`config.mk`:
```
export PLATFORM = ihp-sg13g2
export DESIGN_NAME = fifo
export DESIGN_NICKNAME = d
export VERILOG_FILES = /design/src/rtl/fifo.sv
export SDC_FILE = /design/constraint.sdc
export NUM_CORES = 1
export LEC_CHECK = 0
export BUFFER_PORTS_ARGS = -buffer_cell sg13g2_buf_2
export CAP_MARGIN = 30
export CORE_ASPECT_RATIO = 1.75
export CORE_MARGIN = 20
export CORE_UTILIZATION = 40
export CTS_CLUSTER_DIAMETER = 100
export DETAILED_ROUTE_END_ITERATION = 6
export HOLD_SLACK_MARGIN = 0.15
export PLACE_DENSITY = 0.68
export SYNTH_ARGS = -nofsm -noshare
export SYNTH_HDL_FRONTEND = slang
export SYNTH_SLANG_ARGS = --single-unit
```
`constraint.sdc`:
```
create_clock -name clk -period 1.1 [get_ports clk]
set_input_delay 0.11 -clock clk [delete_from_list [all_inputs] [get_ports clk]]
set_output_delay 0.11 -clock clk [all_outputs]
set_load 0.05 [all_outputs]
```
`src/rtl/fifo.sv`:
```
// fifo: first-word fall-through queue with NUM_SLOTS words of DATA_WIDTH bits.
// Pointers wrap modulo NUM_SLOTS; a separate occupancy count drives the flags,
// so full and empty are unambiguous even when the pointers coincide.
module fifo #(
  parameter int NUM_SLOTS     = 4,
  parameter int LOG_NUM_SLOTS = 2,
  parameter int DATA_WIDTH    = 32
) (
  input  logic                  clk,
  input  logic                  rst,
  input  logic [DATA_WIDTH-1:0] data_write,
  input  logic                  write,
  output logic                  full,
  output logic                  almost_full,
  output logic [DATA_WIDTH-1:0] data_read,
  input  logic                  next_read,
  output logic                  empty
);

  localparam logic [LOG_NUM_SLOTS:0]   FULL_COUNT   = (LOG_NUM_SLOTS+1)'(NUM_SLOTS);
  localparam logic [LOG_NUM_SLOTS:0]   ALMOST_COUNT = (LOG_NUM_SLOTS+1)'(NUM_SLOTS - 1);
  localparam logic [LOG_NUM_SLOTS:0]   ZERO_COUNT   = '0;
  localparam logic [LOG_NUM_SLOTS:0]   ONE_COUNT    = (LOG_NUM_SLOTS+1)'(1);
  localparam logic [LOG_NUM_SLOTS-1:0] ONE_PTR      = LOG_NUM_SLOTS'(1);

  logic [DATA_WIDTH-1:0]    mem_q [NUM_SLOTS];
  logic [LOG_NUM_SLOTS-1:0] wr_ptr_q, wr_ptr_d;
  logic [LOG_NUM_SLOTS-1:0] rd_ptr_q, rd_ptr_d;
  logic [LOG_NUM_SLOTS:0]   count_q, count_d;
  logic                     do_write_s;
  logic                     do_pop_s;

  // Flags come straight from the registered count; the head word falls through.
  always_comb begin
    empty       = (count_q == ZERO_COUNT);
    full        = (count_q == FULL_COUNT);
    almost_full = (count_q == ALMOST_COUNT);
    data_read   = mem_q[rd_ptr_q];
  end

  // Next-state for pointers and count; reset wins over any request.
  always_comb begin
    do_write_s = write && !full;
    do_pop_s   = next_read && !empty;
    wr_ptr_d   = wr_ptr_q;
    rd_ptr_d   = rd_ptr_q;
    count_d    = count_q;
    if (!rst) begin
      wr_ptr_d = '0;
      rd_ptr_d = '0;
      count_d  = ZERO_COUNT;
    end else begin
      if (do_write_s) begin
        wr_ptr_d = wr_ptr_q + ONE_PTR;
      end else begin
        wr_ptr_d = wr_ptr_q;
      end
      if (do_pop_s) begin
        rd_ptr_d = rd_ptr_q + ONE_PTR;
      end else begin
        rd_ptr_d = rd_ptr_q;
      end
      case ({do_write_s, do_pop_s})
        2'b10:   count_d = count_q + ONE_COUNT;
        2'b01:   count_d = count_q - ONE_COUNT;
        default: count_d = count_q;
      endcase
    end
  end

  // Control state registers.
  always_ff @(posedge clk) begin
    wr_ptr_q <= wr_ptr_d;
    rd_ptr_q <= rd_ptr_d;
    count_q  <= count_d;
  end

  // Storage array; contents need no reset since empty qualifies data_read.
  always_ff @(posedge clk) begin
    if (rst && do_write_s) begin
      mem_q[wr_ptr_q] <= data_write;
    end
  end

endmodule

```
======== Word-level counts from Yosys, hierarchy flattened ========
Memory sizes are Yosys's and may differ from the RTL's. A register that Yosys moved wholly into a read port is not among the register bits.
Cells that the tools add are included.
W data, S select, Z words.
cells by class
  $add $sub $neg .......................... 4
  equality and inequality tests ........... 4
  multiplexer cells ....................... 5
  reductions and logical operators ........ 7
operators with widths
  kind                   number
  $pmux W3 S2            1
  $add A2 B1 Y2 const B  2
  $mux W2                2
  $add A3 B1 Y3 const B  1
  $eq A3 B2 Y1 const B   1
  $eq A3 B3 Y1 const B   1
  $logic_and A1 B1 Y1    3
  $logic_not A3 Y1       1
  $sub A3 B1 Y3 const B  1
  $eq A2 B1 Y1 const B   1
  $eq A2 B2 Y1 const B   1
  $logic_not A1 Y1       2
  $mux W1                2
  $reduce_bool A2 Y1     1
word-level totals
  bits in registers ....................... 7
  memory bits (writable) .................. 128
  output and inout port bits .............. 35
  memories ................................ 1
memory list
  name   words  bits a word  rd ports  clocked after memory_dff  write ports  line  source
  mem_q  4      32           1         1                         1            26    logic [DATA_WIDTH-1:0] mem_q [NUM_SLOTS];

======== Logic depth before layout (Yosys ltp) ========
Gate-level depths: netlist of the first run.
  depth in word-level cells ............... 6
  gate-level depth with buffers ........... 7
  gate-level depth less buffers ........... 4

======== Worst setup path after synthesis of the first run ========
OpenSTA, ideal clock, no wires.
  path type ............................... reg-to-reg
  start ................................... register count_q[2]
  end ..................................... register (tool-made name)
  setup time .............................. 0.122 ns
  arrival ................................. 1.138 ns
  path slack .............................. -0.161 ns
  cell stages (with the launch flop) ...... 6
  path buffers ............................ 1
  clock period less this slack ............ 1.261 ns
  cell sequence ........................... dfrbpq_1 > buf_8 > nor3_1 > nand3b_1 > xor2_1 > nor2_1
RTL lines
  what                      line  source
  start: declaration        29    logic [LOG_NUM_SLOTS:0] count_q, count_d;
  start signal: assignment  75    count_q <= count_d;

==> out/results.env, run 1 <==
GRT_START_MAX_NET_PINS=17
GRT_SETUP_UNREPAIRED='true'
STARTING_UTILIZATION_OF_THE_CORE_AREA=0.407
COUNT_OF_MAPPED_CELLS_OUT_OF_SYNTHESIS=374
SLEW_HEADROOM=0.929
FLOORPLAN.ROWS=58
SETUP-VIOLATIONS-FINAL=32
GRT_FIRST_PASS_WIRELENGTH_MM=31.2
FINAL_LAYOUT_SIZE_SUFFIX_GT1_FRAC=0.243
TIMING.CRITICAL_PATH.ARRIVAL_NS=1.15
MAX_FANOUT_VIOLATION_COUNT=1
WORSTPATHREQUIRED_NS=0.99
NETLIST.AREA_LEADER.SHARE=0.596
MIN_PATH_CELLS=1
CTS_ROOT_BUFFER='sg13g2_buf_8'
N_ANTENNA_CELL=0
CTS_BUFFER_DEPTH=3
CP_PEAK_STAGE_DELAY_NS=0.27
SYNTH_TOP_FLOP_CELL='sg13g2_dfrbpq_1'
DETAIL_ROUTE.ITER0.VIOLATIONS=130
CELLS_TAKING_THE_MOST_AREA_AFTER_SYNTHESIS='sg13g2_dfrbpq_1 60%, sg13g2_mux2_1 21%, sg13g2_mux4_1 11%, sg13g2_buf_8 2.3%, sg13g2_buf_16 1.2%'
FLOORPLAN.DIE_AREA_UM2=43700
POST-ROUTE-DRC-COUNT=0
IOS=71
PERIOD_NEEDED_NS=1.26
SETUP_TOTAL_NEGATIVE_SLACK_NS=-3.36
GP_CONGESTION=0.534
CRIT_PATH_CELL_TRACE='buf_8 > buf_2 > mux4_1 > buf_4'
DRV_CAP=0
CRITPATHKIND='reg2out'
RUN_STATUS='finished, violations left'
ANTENNA_FOUND_INITIAL=0
GRTUSAGEMETAL4=0
HPWLAFTERDP_MM=14.6
PORT_BUFFERS=70
FINALCRITPERIODSHARE=1.15
MIN_PATH_TYPE='reg2reg'
DIEWIDTH_UM=167
ANT_NETS=0
AREA_GROWTH_SYN_TO_LAYOUT_PCT=40.2
NWELLTAPS=0
CTS_HTREE_LEVELS=5
PEAK_SUPPLY_DROP_V=0.0464
CLOCK_SINKS=137
CRITICAL_PATH.STARTPOINT_TYPE='flip-flop'
P_LEAK_uW=0.898
FINAL.SETUP_SKEW_NS=0.0156
FIRST_GLOBAL_VIAS=4292
TIGHTESTPINTRANSITION_NS=0.177
CRIT_PATH_MAX_FANOUT=4
TIMING.REG2REG.WORST_PATH_DEPTH=6
CTS-BUFFERS-INSERTED=49
WL_PER_CELL_UM=29.2
POST-SYNTH-TOP-COUNT-CELL='sg13g2_dfrbpq_1'
PWR_DENSITY_CELL_nW_PER_UM2=1130
GR-USAGE-ALL-LAYERS=0.0638
DR_TOTAL_VIAS=3857
FAILING_CHECKS='fanout limit, setup timing'
DIE-HEIGHT_UM=262
SYNTHESIS.AREA_PER_INSTANCE_UM2=30.1
NFILLCELLS=1335
ROUTED_WL_MM=20.3
SYNTH_CELL_TYPE_COUNT=30
FINALPOWER_uW=17900
GLOBAL_ROUTE.USAGE.METAL3=0.0919
FINALHOLDVIOLCOUNT=0
FP.COREAREA_UM2=27700
METAL2_USAGE=0.173
TIMING.CRITICAL_PATH.TO_TYPE='output pin'
POST_DRT_VIA_CELL_RATIO=5.54
FIN_NETS=725
NUMBER_OF_PINS_WITH_NEGATIVE_MAX_SLEW_SLACK_IN_THE_FINAL_REPORT=0
CLK_LATENCY_NS=0.37
CTS_TREE='built'
FINAL_CRITICAL_PATH_SETUP_SLACK_NS=-0.160
YS_FF_LATCH=137
PLACEMENT.SETUP.WORST_SLACK_NS=-0.0354
HOLD_WS_NS=0.315
GRT-BUSIEST-LAYER='Metal2'
SYNTH_LARGEST_AREA_CELL='sg13g2_dfrbpq_1'
POST_SYNTH_MOST_FREQUENT_CELLS='137 x sg13g2_dfrbpq_1, 128 x sg13g2_mux2_1, 32 x sg13g2_mux4_1'
SYNTH_SEQ_AREA_SHARE=0.596
AREA_OF_THE_MAPPED_NETLIST_UM2=11300
SYN_WARNINGS=1
CLOCK.FMAX_MHz=794
DR.PASS1.ITERS=4
GRT_OVERFLOW=0
CLKSLEWWORSTSETUPHOLDPATHS_NS=0.02
TIMING.CRITICAL_PATH.SLOWEST_STAGE_CELL='sg13g2_mux4_1'
[metrics by stage]
step,util,instance area [µm²],cells
6_report,0.570,15800,696
5_1_grt,0.570,15800,696
4_1_cts,0.563,15600,691
3_5_place_dp,0.470,13000,593
3_3_place_gp,0.470,13000,593
2_1_floorplan,-,12300,510
[routing by layer]
layer	wire length (µm)	part of all wire
Metal5	0	0
Metal4	160	0.0079
Metal3	8190	0.40
Metal2	11900	0.59
[final cells by class]
cell class              instances  area, µm²  share of cell area
repair buffers                157       2510               0.159
multi-input cells             202       3980               0.252
clock inverters                 9       49.0             0.00310
inverters                       5       30.8             0.00195
flip-flops and latches        137       6720               0.425
clock buffers                  49       1500              0.0953
tie cells                     137        994              0.0630
[cell usage in the layout (no fill, tap or decap), types with 3 or more instances in the layout]
cell type / synthesis / routed
sg13g2_tiehi: 1 / 137
sg13g2_dfrbpq_1: 137 / 135
sg13g2_mux2_1: 128 / 128
sg13g2_buf_8: 11 / 65
sg13g2_buf_2: 4 / 43
sg13g2_dlygate4sd3_1: 0 / 36
sg13g2_mux4_1: 32 / 32
sg13g2_buf_4: 5 / 30
sg13g2_buf_16: 3 / 22
sg13g2_inv_1: 4 / 12
sg13g2_buf_1: 6 / 10
sg13g2_nor2_1: 7 / 7
sg13g2_nand3_1: 5 / 5
sg13g2_nand4_1: 3 / 3
sg13g2_nand2_1: 3 / 3
sg13g2_o21ai_1: 3 / 3
sg13g2_xnor2_1: 3 / 3
[sequential cells by signal (all words and copies together), names as in the netlist, named ones only]
name,count
rd_ptr_q,2
count_q,3
wr_ptr_q,2
mem_q,128
[worst paths after layout]
kind	startpoint	endpoint	slack (ns)
max	flip-flop	data_read[26]	-0.16
min	mem_q[0][14]	mem_q[0][14]	0.32
max reg2reg	count_q[2]	mem_q[3][23]	0.04
min reg2reg	mem_q[0][14]	mem_q[0][14]	0.32
[power by group]
part | switching, µW | internal, µW
combinational | 1230 | 1600
clock | 1780 | 4330
sequential | 460 | 8470
[critical path, delay by kind of cell, from the launching register on]
kind                   cells  cell delay (ns)
buffers and inverters      3             0.32
flip-flops                 1             0.20
multiplexers               1             0.27
[timing repair]
action,CTS,global route
hold buffers,36,0
endpoints found under the setup margin,76,65
resized for setup,60,16
hold endpoints to repair,137,0
setup buffers,4,5
pin swaps,3,5
[cells by family after synthesis]
family | count (synthesis) | synth area share
multiplexers | 160 | 0.314
flip-flops | 137 | 0.596
buffers and inverters | 34 | 0.0512
AND/OR/NAND/NOR | 31 | 0.0259
AO/OA/AOI/OAI | 7 | 0.00661
XOR/XNOR | 4 | 0.00516
other | 1 | 0.000644
Power figures use the tool's default switching activity.
==> run 2: changes to the inputs <==
- PLACE_DENSITY: 0.68 -> default
==> run 2 against run 1 <==
Compared with the run above: the run still ends with fanout limit, setup timing unresolved; core utilization increased by 0.40 points; clock skew down 0.0095 ns; combinational power is 4% lower; setup slack improved by 0.019 ns; largest cell class unchanged.
==> out/results.env, run 2 (synthesis gave the netlist of run 1 again) <==
RUN_STATUS='finished, violations left'
FAILING_CHECKS='fanout limit, setup timing'
P_LEAK_uW=0.889
TIMING.CRITICAL_PATH.TO_TYPE='output pin'
ANT_NETS=0
CRIT_PATH_FREQUENT_CELL='sg13g2_buf_8'
MIN_PATH_TYPE='in2reg'
CTS-BUFFERS-INSERTED=49
SWITCHING_SHARE_OF_POWER=0.193
CTS_BUFFER_DEPTH=3
PERIOD_NEEDED_NS=1.24
LARGEST-REGISTER='mem_q'
GRT_START_MAX_NET_PINS=17
HPWLAFTERDP_MM=14.6
WORSTPATHREQUIRED_NS=0.99
FINALPOWER_uW=17700
FP.COREAREA_UM2=27700
IOS=71
PEAK_SUPPLY_DROP_V=0.0733
FLOORPLAN.DIE_AREA_UM2=43700
LARGEST_REGISTER_FFS=128
FIRST_GLOBAL_VIAS=4359
LARGEST_REGISTERS='mem_q: 128 flops, count_q: 3 flops'
WORST_R2R_STARTPOINT='count_q[2]'
GR-USAGE-ALL-LAYERS=0.0622
SEQUENTIALPOWERSHARE=0.503
HOLD_WS_NS=0.188
DIEWIDTH_UM=167
POST-ROUTE-DRC-COUNT=0
TIGHTESTPINTRANSITION_NS=0.170
DETAIL_ROUTE.ITER0.VIOLATIONS=103
CTS_ROOT_BUFFER='sg13g2_buf_8'
DETAILED_PLACE.AREA_UM2=13000
STARTING_UTILIZATION_OF_THE_CORE_AREA=0.407
CRIT_PATH_MAX_FANOUT=8
NETSWITCHINGPOWER_uW=3420
DIE-HEIGHT_UM=262
GRT_FIRST_PASS_WIRELENGTH_MM=30.6
NUMBER_OF_PINS_WITH_NEGATIVE_MAX_SLEW_SLACK_IN_THE_FINAL_REPORT=0
WL_PER_CELL_UM=28.1
P_INT_uW=14300
CPLARGESTDELAYFAMILY='buffers and inverters'
COMBINATIONALPOWERSHARE=0.154
PORT_BUFFERS=70
CLKSLEWWORSTSETUPHOLDPATHS_NS=0.03
FINALHOLDVIOLCOUNT=0
GRT_SETUP_UNREPAIRED='true'
CTS_HTREE_LEVELS=5
NWELLTAPS=0
FLOORPLAN.ROWS=58
ROUTED_WL_MM=19.8
FINALCRITPERIODSHARE=1.13
AREA_GROWTH_SYN_TO_LAYOUT_PCT=41.2
FINALINSTANCEAREA_UM2=15900
TIMING.CRITICAL_PATH.ARRIVAL_NS=1.13
N_ANTENNA_CELL=0
CRIT_PATH_CELL_TRACE='buf_8 > buf_8 > mux4_1 > buf_4'
SLEW_HEADROOM=0.932
CRITICAL_PATH.STARTPOINT_TYPE='flip-flop'
CLK_LATENCY_NS=0.36
SETUP-VIOLATIONS-FINAL=33
POST_DRT_VIA_CELL_RATIO=5.44
WORST_HOLD_STARTPOINT='write'
CLOCK_SINKS=137
MOSTFREQUENTLAYOUTCELL='sg13g2_tiehi'
DR.PASS1.ITERS=4
FIN_NETS=736
PWR_DENSITY_CELL_nW_PER_UM2=1120
GP_CONGESTION=0.531
FINAL_CRITICAL_PATH_SETUP_SLACK_NS=-0.141
MAX_FANOUT_VIOLATION_COUNT=1
ANTENNA_FOUND_INITIAL=0
FINAL.SETUP_SKEW_NS=0.00616
CTS_TREE='built'
FINAL_CELL_MIX='137 x sg13g2_tiehi, 136 x sg13g2_dfrbpq_1, 128 x sg13g2_mux2_1'
CRITPATHKIND='reg2out'
DR_TOTAL_VIAS=3843
GRT_OVERFLOW=0
CRITPATHBUFINV=3
DRV_CAP=0
CLOCK.FMAX_MHz=806
CP_PEAK_STAGE_DELAY_NS=0.23
POWER.CLOCK.FRACTION=0.343
TIMING.CRITICAL_PATH.SLOWEST_STAGE_CELL='sg13g2_mux4_1'
FINAL_LAYOUT_SIZE_SUFFIX_GT1_FRAC=0.243
[run 2: cell count changes in the layout (fill, tap and decap cells not counted), sizes merged]
cell / previous run / this run
dlygate4sd3: 36 / 38
buf: 170 / 179
[run 2: metrics by stage]
step	TNS (ns)	setup WS, ns	cells	util
3_5_place_dp	-0.586	-0.0296	598	0.468
3_3_place_gp	-0.208	-0.0170	598	0.468
6_report	-3.11	-0.141	707	0.574
2_1_floorplan	0	0.0170	510	-
4_1_cts	-4.03	-0.186	696	0.560
5_1_grt	-6.73	-0.224	707	0.574
[run 2: path summary, 6_finish.rpt]
| path | end | slack (ns) | cells past startpoint |
|---|---|---|---|
| setup / recovery | data_read[9] | -0.14 | 4 |
| hold / removal | count_q[0] | 0.19 | 5 |
| setup reg to reg | mem_q[1][19] | 0.01 | 6 |
| hold reg to reg | mem_q[2][27] | 0.31 | 1 |
[run 2: tightest hold or removal path, cell delays in order]
cell	delay, ns
sg13g2_buf_2	0.06
sg13g2_inv_1	0.07
sg13g2_o21ai_1	0.09
sg13g2_nor2_1	0.09
sg13g2_o21ai_1	0.08
[run 2: timing repair]
item | in CTS | in global routing
gates resized for setup | 54 | 39
setup endpoints to repair | 85 | 131
pin swaps | 2 | 9
hold endpoints to repair | 137 | 0
setup buffers | 2 | 11
hold buffers | 38 | 0
[run 2: power groups by stage]
stage               logic, µW  clock network [µW]  registers [µW]
CTS                      2700                6190            8940
global route             2910                6400            9030
global placement         2340                   0            8940
detailed placement       2370                   0            8990
finish                   2730                6100            8920
floorplan                1870                   0            8780
[run 2: area by class of cell]
type                    instances  area [µm²]
tie cells                     137         994
multi-input cells             202        3990
clock inverters                 9        49.0
flip-flops and latches        137        6710
repair buffers                168        2620
clock buffers                  49        1500
inverters                       5        30.8
fillers                      1354       11800
[run 2: per-layer routing]
metal	vias up	part of all wire	wire (µm)	GRT usage
Metal5	-	0	0	0
Metal4	0	0.019	383	0.000826
Metal3	32	0.40	7990	0.0920
Metal2	1758	0.58	11500	0.165
Metal1	2053	-	-	-
